**src/rtl/pim_op_sequencer.sv**
```systemverilog
// Upstream controller for the PIM DataPath. It reads two operands, loads them into
// DataPath reg 0/1, runs one opcode and writes the result back, one command per 6 cycles.
module pim_op_sequencer #(
  parameter int unsigned DATA_W = 32,
  parameter int unsigned ADDR_W = 8
) (
  input  logic              clk_i,
  input  logic              rst_i,

  input  logic              cmd_valid_i,
  output logic              cmd_ready_o,
  input  logic [1:0]        cmd_op_i,
  input  logic [ADDR_W-1:0] cmd_src_a_i,
  input  logic [ADDR_W-1:0] cmd_src_b_i,
  input  logic [ADDR_W-1:0] cmd_dst_i,

  output logic [ADDR_W-1:0] mem_addr_o,
  output logic              mem_rd_en_o,
  input  logic [DATA_W-1:0] mem_rdata_i,
  output logic              mem_wr_en_o,
  output logic [DATA_W-1:0] mem_wdata_o,

  output logic              dp_reg_select_o,
  output logic [DATA_W-1:0] dp_load_data_o,
  output logic              dp_load_enable_o,
  output logic [1:0]        dp_opcode_o,
  input  logic [DATA_W-1:0] dp_out_i,

  output logic              busy_o,
  output logic              done_o
);

  localparam logic [2:0] StIdle = 3'd0;
  localparam logic [2:0] StRdA  = 3'd1;
  localparam logic [2:0] StLdA  = 3'd2;
  localparam logic [2:0] StLdB  = 3'd3;
  localparam logic [2:0] StExec = 3'd4;
  localparam logic [2:0] StWb   = 3'd5;

  logic [2:0]        state_q, state_d;
  logic [1:0]        op_q, op_d;
  logic [ADDR_W-1:0] src_a_q, src_a_d;
  logic [ADDR_W-1:0] src_b_q, src_b_d;
  logic [ADDR_W-1:0] dst_q, dst_d;

  always_ff @(posedge clk_i or posedge rst_i) begin
    if (rst_i) begin
      state_q <= StIdle;
      op_q    <= '0;
      src_a_q <= '0;
      src_b_q <= '0;
      dst_q   <= '0;
    end else begin
      state_q <= state_d;
      op_q    <= op_d;
      src_a_q <= src_a_d;
      src_b_q <= src_b_d;
      dst_q   <= dst_d;
    end
  end

  // The command is only captured in idle, so fields stay frozen for the whole operation.
  always_comb begin
    state_d = state_q;
    op_d    = op_q;
    src_a_d = src_a_q;
    src_b_d = src_b_q;
    dst_d   = dst_q;
    case (state_q)
      StIdle: begin
        if (cmd_valid_i) begin
          state_d = StRdA;
          op_d    = cmd_op_i;
          src_a_d = cmd_src_a_i;
          src_b_d = cmd_src_b_i;
          dst_d   = cmd_dst_i;
        end
      end
      StRdA:   state_d = StLdA;
      StLdA:   state_d = StLdB;
      StLdB:   state_d = StExec;
      StExec:  state_d = StWb;
      StWb:    state_d = StIdle;
      default: state_d = StIdle;
    endcase
  end

  // Outputs are pure decodes of state, so an asynchronous reset clears them immediately.
  always_comb begin
    cmd_ready_o      = 1'b0;
    busy_o           = 1'b1;
    done_o           = 1'b0;
    mem_addr_o       = '0;
    mem_rd_en_o      = 1'b0;
    mem_wr_en_o      = 1'b0;
    mem_wdata_o      = '0;
    dp_reg_select_o  = 1'b0;
    dp_load_data_o   = '0;
    dp_load_enable_o = 1'b0;
    dp_opcode_o      = 2'b00;
    case (state_q)
      StRdA: begin
        mem_rd_en_o = 1'b1;
        mem_addr_o  = src_a_q;
      end
      StLdA: begin
        dp_load_data_o   = mem_rdata_i;
        dp_load_enable_o = 1'b1;
        mem_rd_en_o      = 1'b1;
        mem_addr_o       = src_b_q;
      end
      StLdB: begin
        dp_load_data_o   = mem_rdata_i;
        dp_reg_select_o  = 1'b1;
        dp_load_enable_o = 1'b1;
      end
      StExec: begin
        dp_opcode_o = op_q;
      end
      StWb: begin
        dp_opcode_o = op_q;
        mem_wr_en_o = 1'b1;
        mem_addr_o  = dst_q;
        mem_wdata_o = dp_out_i;
        done_o      = 1'b1;
      end
      default: begin
        cmd_ready_o = 1'b1;
        busy_o      = 1'b0;
      end
    endcase
  end

endmodule

```
**config.mk**
```make
export PLATFORM = ihp-sg13g2
export DESIGN_NAME = pim_op_sequencer
export DESIGN_NICKNAME = d
export VERILOG_FILES = /design/src/rtl/pim_op_sequencer.sv
export SDC_FILE = /design/constraint.sdc
export NUM_CORES = 1
export LEC_CHECK = 0
export ABC_AREA = 0
export BUFFER_PORTS_ARGS = -buffer_cell sg13g2_buf_2
export CAP_MARGIN = 10
export CORE_AREA = 18 18 115 137
export DETAILED_ROUTE_END_ITERATION = 8
export DIE_AREA = 0 0 133 155
export REMOVE_ABC_BUFFERS = 1
export SLEW_MARGIN = 40
export SYNTH_ARGS = -nofsm -noshare
export SYNTH_HDL_FRONTEND = slang
export SYNTH_SLANG_ARGS = --single-unit
```
**constraint.sdc**
```tcl
create_clock -name clk_i -period 1.5 [get_ports clk_i]
set_clock_uncertainty 0.15 [all_clocks]
set_input_delay 0.3 -clock clk_i [delete_from_list [all_inputs] [get_ports clk_i]]
set_output_delay 0.3 -clock clk_i [all_outputs]
set_load 0.05 [all_outputs]
```
======== Word-level counts from Yosys, hierarchy flattened ========
Cells that the tools add are included.
operators by class
  eq/ne operators ......................... 6
  muxes and demuxes ....................... 12
  reduce and logical (&&, ||, !) cells .... 6
operators by type and width
  operator                                                          number
  32-bit two-way mux                                                2
  8-bit case mux with 3 select lines                                1
  3-bit case mux with 5 select lines                                1
  3-bit by 2-bit == test with 1-bit output (second input constant)  2
  3-bit == test (second input constant)                             2
  1-bit two-way mux                                                 6
  2-bit OR reduction                                                3
  5-bit OR reduction                                                1
  3-bit by 1-bit == test with 1-bit output (second input constant)  1
  3-bit logical NOT                                                 1
  3-bit two-way mux                                                 1
  2-bit two-way mux                                                 1
  2-bit != test (second input constant)                             1
  2-bit AND reduction                                               1
storage, ports and cells
  register bits ........................... 29
  bits of input ports ..................... 93
  output and inout bits ................... 81
  word-level logic and storage cells ...... 29

======== Logic depth before layout (Yosys ltp) ========
Gate-level depths: netlist of the first run.
  word-level depth ........................ 3
  depth in mapped cells ................... 6
  depth with buffers taken out ............ 3

======== Worst setup path after synthesis of the first run ========
OpenSTA, ideal clock, no wires.
  kind .................................... reg-to-output
  start point ............................. register state_q[2]
  end point ............................... output port cmd_ready_o
  data arrival time ....................... 1138 ps
  data required time ...................... 1050 ps
  path slack .............................. -88 ps
  cell stages (with the launch flop) ...... 6
  buffers on the path ..................... 2
  cell sequence ........................... dfrbpq_1 > buf_8 > buf_1 > and2_1 > nor2_1 > inv_1
between the ends
  word-level cells in the longest chain between the ends .. 3
  elaborated cells between the ends (all ways) .. 7
  those cells by class .................... eq/ne: 5; mux: 1; reduce/logical: 1
ends and longest elaborated chain
  element                                  line  text
  start, declared                          40    logic [2:0] state_q, state_d;
  start signal, assigned                   48    state_q <= StIdle;
  start signal, assigned                   54    state_q <= state_d;
  3-bit == test (tied with other cells)    101   case (state_q)
  5-bit OR reduction (no source line) (*)  -
  1-bit two-way mux (*)                    101
  end, declared                            11    output logic cmd_ready_o,
Every way passes the cells marked *; elsewhere a longest branch is shown, timed or not.

======== Worst setup path in the final report of the first run ========
  start point ............................. register state_q[0]
  end point ............................... output port mem_wdata_o[20]
between the ends
  word-level cells in the longest chain between the ends .. 2
ends and longest elaborated chain
  element             line  text
  3-bit == test       101
  32-bit two-way mux  101
  end, declared       21    output logic [DATA_W-1:0] mem_wdata_o,
Every way passes these cells.

==> results.cfg, run 1 <==
[critical_path]
r2r_cells = 5
rr_startpoint = state_q[1]
timing.rr.end = src_a_q[6]
crit_cells = 6
crit_type = register to primary output
r2r_slack_ns = 0.19
slowest_delay_ns = 0.18
crit_path_top_delay_cell = dfrbpq_1
crit_family = simple AND/OR/NAND/NOR gates
critPathRequiredTime_ns = 1.05
cp-end-kind = primary output
start_kind = register
cp_data_arrival_time_ns = 1.11
cp_max_fo = 8
crit_top_cell = buf_16
crit_buf_inv = 3
crit_path_cell_trace = nor2b_2, and2_2, buf_16, buf_16, and2_1, buf_8

[yosys]
synthTopCellsByArea = dfrbpq_1 (43%), and2_1 (20%), mux2_1 (14%)
syn-cell-area_um2 = 3270
synth_cells = 191
yosys.area.top_type = dfrbpq_1
post_synth.cell_area_avg_um2 = 17.1
yosysTopAreaCellShare = 0.435
ys_seq_elements = 29
synth_cell_type_count = 19
ys_warn_count = 1
yosysSeqAreaShare = 0.435

[sta]
drv_slew = 0
drv_fanout = 0
final_hold_viol_count = 0
finalSetupViolCount = 29
tightestPinTransition_ns = 0.233
post-route-period-util = 1.04
setup_slack_ns = -0.0623
layout_min_cycle_time_ns = 1.56
rsz0062_at_grt = yes
slew_headroom = 0.907
max_freq_ghz = 0.640

[detailed_routing]
drt_wl_total_mm = 12.9
vias_per_cell = 5.18
wire_per_inst_um = 33.2
drt-metal2-wl_mm = 6.88
drc_errors = 0
via_count = 2022
antenna_left = 0
wl_metal4_um = 356
wl_metal3_mm = 5.69
drt_iter0_drc = 119
drt_pass1_iterations = 4

[hold_path]
min_to = src_a_q[4]
min_path_type = primary input to register
min_from = cmd_src_a_i[4]
hold_path_depth = 2

[placed_design]
routabilityCongestion = 0.560
place_inst = 374
preCtsSetupSlack_ns = 0.0569
io_buffers = 173
dp_hpwl_mm = 9.10

[global_route]
grt_pass1_wl_mm = 16.2
track_usage = 0.0749
overflow = 0
grt_pass1_vias = 1997
grt_max_degree = 9
antenna_found_initial = 0

[floorplan]
tap_cells = 0
dieWidth_um = 133
initial_core_util = 0.289
dieArea_um2 = 20600
dieHeight_um = 155
ios = 174
row_count = 31
core_area_um2 = 11300

[job]
maxCapViolCount = 0

[power_and_ir_drop]
vdd_drop_max_v = 0.0107
power.leakage_uw = 0.412
power_density_nw_per_um2 = 933

[cells_and_area]
area_growth_pct = 80.7
num-nets-final = 482
final_core_utilization = 0.523
final_cells = 390
fillers = 619
drive_gt1_frac = 0.569
antenna_cells = 0

[outcome]
status = finished, violations left
violations = setup timing

[clock_network]
numCtsBuffers = 9
clock_latency_ns = 0.21
clock-sinks = 29
htreeDepth = 3
cts_tree = done
clk_path_buf_depth = 2
ctsHoldBuffers = 0
cts.clk_slew.worst_paths_ns = 0.04
cts_root_buf = buf_4
placed cells by master, fill, tap and decap left out, drive strengths merged:
| master | Yosys | routed |
|---|---|---|
| a22oi | 5 | 5 |
| and2 | 73 | 73 |
| buf | 17 | 213 |
| dfrbpq | 29 | 29 |
| inv | 3 | 6 |
| mux2 | 26 | 26 |
| nand2 | 5 | 5 |
| nand3 | 8 | 8 |
| nor2 | 6 | 6 |
| nor2b | 8 | 8 |
| nor3 | 3 | 3 |
| o21ai | 8 | 8 |
power breakdown:
part | switching (µW) | internal (µW)
Combinational | 1880 | 1500
Clock | 185 | 225
Sequential | 134 | 1590
worst max-delay path by stage:
stage | slack [ns] | from | endpoint
floorplan | -0.61 | state_q[2] | dp_load_data_o[0]
global placement | 0.11 | state_q[0] | mem_addr_o[4]
detailed placement | 0.06 | state_q[0] | mem_wdata_o[16]
CTS | -0.03 | state_q[0] | mem_wdata_o[7]
global route | -0.14 | state_q[0] | mem_wdata_o[20]
finish | -0.06 | state_q[0] | mem_wdata_o[20]
synthesized netlist by cell type:
library cell / n
dfrbpq_1: 29
buf_8: 5
nand2_1: 4
nor2b_1: 7
buf_2: 5
buf_1: 3
nor2_1: 6
inv_1: 3
nor3_1: 2
buf_16: 2
and2_1: 73
nand2_2: 1
nor2b_2: 1
buf_4: 2
o21ai_1: 8
mux2_1: 26
nor3_2: 1
a22oi_1: 5
nand3_1: 8
state kept, by name (all words and copies together), names as in the netlist:
name     cells
src_a_q      8
state_q      3
dst_q        8
src_b_q      8
op_q         2
stage by stage:
step                      area (µm²)  power (µW)  hold slack (ns)  TNS (ns)
after floorplan                 2960        3590            0.147    -34.30
after detailed placement        4770        4500            0.158         0
final                           5910        5510            0.125    -0.978
after global routing            5910        5770           0.0969     -4.01
after global placement          4770        4460            0.157         0
after CTS                       5520        5220            0.117    -0.347
what timing repair did:
action | CTS | global route
resized for setup | 91 | 54
setup buffers | 3 | 1
setup endpoints to repair | 60 | 79
pin swaps | 28 | 6
layout make-up:
type | instances | area (µm²) | share of cell area
sequential | 29 | 1420 | 0.241
multi-input combinational | 142 | 1560 | 0.264
inverter | 3 | 16.3 | 0.00276
clock inverter | 3 | 16.3 | 0.00276
clock buffer | 9 | 131 | 0.0221
timing repair buffer | 204 | 2760 | 0.467
logic make-up (layout without fill, tap and decap cells):
| kind of cell | after synthesis | in the layout | synth area share |
|---|---|---|---|
| buffers and inverters | 20 | 219 | 0.0982 |
| AOI/OAI and AO/OA | 13 | 13 | 0.0388 |
| and+or+nand+nor | 103 | 103 | 0.284 |
| muxes | 26 | 26 | 0.144 |
| DFF | 29 | 29 | 0.435 |
per-layer routing:
| metal | part of all wire | track usage | vias to the layer above |
|---|---|---|---|
| Metal5 | 0.00046 | 0 | - |
| Metal1 | - | - | 1039 |
| Metal4 | 0.028 | 0 | 2 |
| Metal2 | 0.53 | 0.193 | 942 |
| Metal3 | 0.44 | 0.116 | 39 |
(Power assumes the default switching activity.)
==> inputs of run 2 (changes only) <==
Settings changed: CORE_AREA 18 18 115 137 to 20 20 117 139, DIE_AREA 0 0 133 155 to 0 0 137 159, SKIP_CTS_REPAIR_TIMING from default to 1.
==> run 2 against run 1 <==
Against the previous run:
- the run still ends with setup timing unresolved
- hold slack worse by 0.0047 ns
- via count down 1.6%
- critical endpoint is now dp_load_data_o[0]
- routed wire length down 4.7%
- flip-flop and latch count unchanged
- clock power down 1%
- fmax up 2.0%
- die area up 5.7%
- total power up 3.5%
- sequential power about the same
- largest power group unchanged
- combinational power up 6%
- cell area up 2.0%
- count of clock-buffer cells in the layout unchanged
==> results.cfg, run 2 (synthesis results as in run 1) <==
[critical_path]
cp_max_fo = 8
r2r_slack_ns = 0.31
slowest_delay_ns = 0.21
cp-end-kind = primary output
crit_type = register to primary output
crit_buf_inv = 3
timing.rr.end = src_a_q[6]
crit_path_top_delay_cell = dfrbpq_2
cp_data_arrival_time_ns = 1.08
crit_top_cell = buf_8
critPathLaunch = state_q[1]
r2r_cells = 5
rr_startpoint = state_q[1]
start_kind = register
critPathRequiredTime_ns = 1.05
crit_family = simple AND/OR/NAND/NOR gates
crit_cells = 5
endpoint = dp_load_data_o[0]
crit_path_cell_trace = nor2b_2, buf_2, buf_8, and2_1, buf_8

[detailed_routing]
drt_wl_total_mm = 12.3
via_count = 1989
drt_pass1_iterations = 4
drt-metal2-wl_mm = 5.66
wire_per_inst_um = 31.0
vias_per_cell = 5.01
drt_iter0_drc = 93
drc_errors = 0
antenna_left = 0
wl_metal3_mm = 6.32
wl_metal4_um = 341

[clock_network]
cts_tree = done
clock-sinks = 29
clock_latency_ns = 0.22
cts.clk_slew.worst_paths_ns = 0.04
numCtsBuffers = 9
clk_path_buf_depth = 2
htreeDepth = 3
cts_root_buf = buf_4

[sta]
layout_min_cycle_time_ns = 1.53
setup_slack_ns = -0.0310
final_hold_viol_count = 0
finalSetupViolCount = 22
drv_fanout = 0
post-route-period-util = 1.02
rsz0062_at_grt = yes
tightestPinTransition_ns = 0.224
slew_headroom = 0.911
drv_slew = 0
max_freq_ghz = 0.653

[placed_design]
dp_hpwl_mm = 9.22
place_inst = 375
place_area_um2 = 4740
routabilityCongestion = 0.677
io_buffers = 173

[floorplan]
dieHeight_um = 159
tap_cells = 0
row_count = 30
initial_core_util = 0.299
dieArea_um2 = 21800
dieWidth_um = 137
core_area_um2 = 10900
ios = 174

[power_and_ir_drop]
vdd_drop_max_v = 0.00669
power.leakage_uw = 0.384
power_density_nw_per_um2 = 947

[cells_and_area]
seq_area_um2 = 1420
fillers = 580
final_core_utilization = 0.551
antenna_cells = 0
final_cells = 397
multi_input_area_um2 = 1550
num-nets-final = 489
area_growth_pct = 84.4
largest_registers = dst_q (8), src_a_q (8), src_b_q (8)
drive_gt1_frac = 0.534
final_common_cell = buf_2
final_cell_mix = buf_2 (112), and2_1 (70), buf_8 (64)
final_area_um2 = 6030

[hold_path]
min_path_type = primary input to register

[global_route]
overflow = 0
antenna_found_initial = 0
track_usage = 0.0649
grt_pass1_vias = 1959
grt_max_degree = 9
grt_pass1_wl_mm = 15.0

[outcome]
status = finished, violations left
violations = setup timing

[job]
maxCapViolCount = 0
run 2: through the flow:
step / setup slack (ns) / power (µW) / setup TNS (ns) / hold WS (ns)
floorplan: -0.608 / 3590 / -34.30 / 0.147
global placement: 0.114 / 4440 / 0 / 0.159
detailed placement: 0.0903 / 4450 / 0 / 0.159
CTS: -0.153 / 4870 / -7.97 / 0.113
global route: -0.0959 / 5970 / -4.13 / 0.103
finish: -0.0310 / 5710 / -0.178 / 0.120
run 2: worst min path at each step:
stage / slack, ns / start / depth (start not counted) / to
after global placement: 0.16 / dst_q[2] / 1 / dst_q[2]
after CTS: 0.11 / cmd_dst_i[0] / 2 / dst_q[0]
after global routing: 0.10 / cmd_src_a_i[5] / 2 / src_a_q[5]
after floorplan: 0.15 / src_a_q[0] / 1 / src_a_q[0]
after detailed placement: 0.16 / dst_q[2] / 1 / dst_q[2]
final: 0.12 / cmd_dst_i[0] / 2 / dst_q[0]
run 2: cell type report:
| cell class | instances | area share |
|---|---|---|
| multi-input cells | 142 | 0.257 |
| clock inverters | 3 | 0.00271 |
| clock buffers | 9 | 0.0217 |
| flip-flops and latches | 29 | 0.236 |
| repair buffers | 211 | 0.480 |
| inverters | 3 | 0.00271 |
run 2: layer usage:
metal	part of all wire	up-vias	GRT usage
Metal4	0.028	0	0
Metal3	0.51	43	0.127
Metal5	0	-	0
Metal1	-	1053	-
Metal2	0.46	893	0.132
run 2: where the power goes:
part / switching, µW / internal (µW)
clock: 180 / 224
combinational: 1900 / 1680
sequential: 132 / 1590
total: 2210 / 3500
==> inputs of run 3 (changes only) <==
Settings changed: ABC_AREA 0 to 1, CORE_AREA 20 20 117 139 to 20 20 118 141, DIE_AREA 0 0 137 159 to 0 0 138 161.
==> run 3 against run 2 <==
Against the previous run:
- the run still ends with setup timing unresolved
- hold slack worse by 0.016 ns
- routed wire length up 4.6%
- cell count grew 17%
- highest routed layer unchanged
- sequential power decreased by 3%
- synthesized cell count grew 32%
- total power fell by 14%
- critical path type unchanged
- via count is 17% higher
- fmax is 0.25% higher
- global-route usage grew 0.55 points
- largest cell class unchanged
==> results.cfg, run 3 <==
[cells_and_area]
area_growth_pct = 79.7
fillers = 703
num-nets-final = 555
antenna_cells = 0
final_cell_mix = buf_2 (139), nand2_1 (56), nor2b_1 (37), buf_8 (37), nand3_1 (33)
largest_registers = dst_q (8), src_a_q (8), src_b_q (8)
final_core_utilization = 0.532
seq_area_um2 = 1430
final_common_cell = buf_2
multi_input_area_um2 = 1790
drive_gt1_frac = 0.516

[detailed_routing]
drt-metal2-wl_mm = 7.45
drt_wl_total_mm = 12.9
wl_metal4_um = 219
via_count = 2336
antenna_left = 0
vias_per_cell = 5.05
wire_per_inst_um = 27.9
wl_metal3_mm = 5.22
drt_iter0_drc = 85
drt_pass1_iterations = 4
drc_errors = 0
top_layer = Metal4

[floorplan]
initial_core_util = 0.296
tap_cells = 0
dieWidth_um = 138
core_area_um2 = 11400
row_count = 31
dieArea_um2 = 22200
ios = 174
dieHeight_um = 161

[sta]
layout_min_cycle_time_ns = 1.53
post-route-period-util = 1.02
hold_slack_ns = 0.104
rsz0062_at_grt = yes
setup_slack_ns = -0.0272
tightestPinTransition_ns = 0.238
drv_fanout = 0
final_hold_viol_count = 0
slew_headroom = 0.905
finalSetupViolCount = 6
drv_slew = 0
max_freq_ghz = 0.655

[clock_network]
cts_tree = done
clk_path_buf_depth = 2
numCtsBuffers = 9
htreeDepth = 3
cts.clk_slew.worst_paths_ns = 0.04
clock-sinks = 29
clock_latency_ns = 0.22
cts_root_buf = buf_4

[placed_design]
io_buffers = 173
routabilityCongestion = 0.669
dp_hpwl_mm = 10.2

[yosys]
ys_seq_elements = 29
synth_cell_type_count = 17
yosysSeqAreaShare = 0.420
synth_cells = 252
yosysTopAreaCellShare = 0.420
post_synth.cell_area_avg_um2 = 13.4
synthTopCellsByArea = dfrbpq_1 (42%), nor2b_1 (17%), nand2_1 (12%)
yosysMostFrequentCell = nor2b_1
yosys.area.top_type = dfrbpq_1
synthFlopType = dfrbpq_1
syn-cell-area_um2 = 3380
ys_warn_count = 1
synthTopCellsByCount = nor2b_1 (64), nand2_1 (56), nand3_1 (33)

[power_and_ir_drop]
power_density_nw_per_um2 = 810
power.leakage_uw = 0.383
vdd_drop_max_v = 0.00731

[hold_path]
min_to = src_a_q[6]
hold_path_depth = 3
min_from = cmd_src_a_i[6]
min_path_type = primary input to register

[global_route]
antenna_found_initial = 0
grt_pass1_wl_mm = 16.7
grt_max_degree = 9
grt_pass1_vias = 2280
overflow = 0
track_usage = 0.0705

[critical_path]
rr_startpoint = state_q[2]
cp-end-kind = primary output
cp_max_fo = 4
critPathRequiredTime_ns = 1.05
r2r_slack_ns = 0.23
crit_type = register to primary output
r2r_cells = 6
start_kind = register
timing.rr.end = src_a_q[1]
cp_data_arrival_time_ns = 1.08

[job]
maxCapViolCount = 0

[outcome]
violations = setup timing
status = finished, violations left
run 3: critical path: stages (launching register included):
cell      delay (ns)
dfrbpq_2        0.22
inv_4           0.04
nor2_2          0.08
nand2_2         0.11
buf_1           0.12
buf_1           0.07
nor2b_1         0.07
buf_4           0.14
run 3: worst max-delay path by stage:
| stage | startpoint | to | slack (ns) |
|---|---|---|---|
| 6_report | state_q[2] | mem_wdata_o[2] | -0.03 |
| 5_1_grt | state_q[2] | mem_wr_en_o | -0.09 |
| 4_1_cts | state_q[2] | mem_wdata_o[0] | -0.17 |
| 3_5_place_dp | state_q[2] | mem_wdata_o[0] | 0.07 |
| 3_3_place_gp | state_q[2] | mem_wdata_o[30] | 0.14 |
| 2_1_floorplan | state_q[0] | busy_o | -0.44 |
run 3: cell families (layout without fill, tap and decap cells):
group / count (synthesis) / count (layout) / share of synthesized area
AND/OR/NAND/NOR: 189 / 189 / 0.493
buffers and inverters: 31 / 242 / 0.0778
flip-flops: 29 / 29 / 0.420
AO/OA/AOI/OAI: 3 / 3 / 0.00913
run 3: area by class of cell:
type / instances / share of cell area
Multi-Input combinational cell: 192 / 0.295
Sequential cell: 29 / 0.235
Clock inverter: 3 / 0.00269
Clock buffer: 9 / 0.0215
Timing Repair Buffer: 223 / 0.438
Inverter: 7 / 0.00747
run 3: power breakdown:
group,internal [µW],switching (µW)
Clock,225,192
Combinational,1060,1770
Sequential,1550,128
run 3: metrics by stage:
stage	setup TNS, ns	setup WS (ns)	total power [µW]	instances	cell area, µm²
global route	-1.60	-0.0943	5170	463	6070
detailed placement	0	0.0722	4070	442	5040
global placement	0	0.144	4040	442	5040
floorplan	-16.54	-0.437	3170	228	3160
CTS	-4.49	-0.172	4490	454	5180
finish	-0.0681	-0.0272	4920	463	6070
run 3: per-layer routing:
metal	vias to the layer above	global-route usage
Metal1	1271	-
Metal2	1028	0.182
Metal3	37	0.109
Metal4	0	0
Metal5	-	0
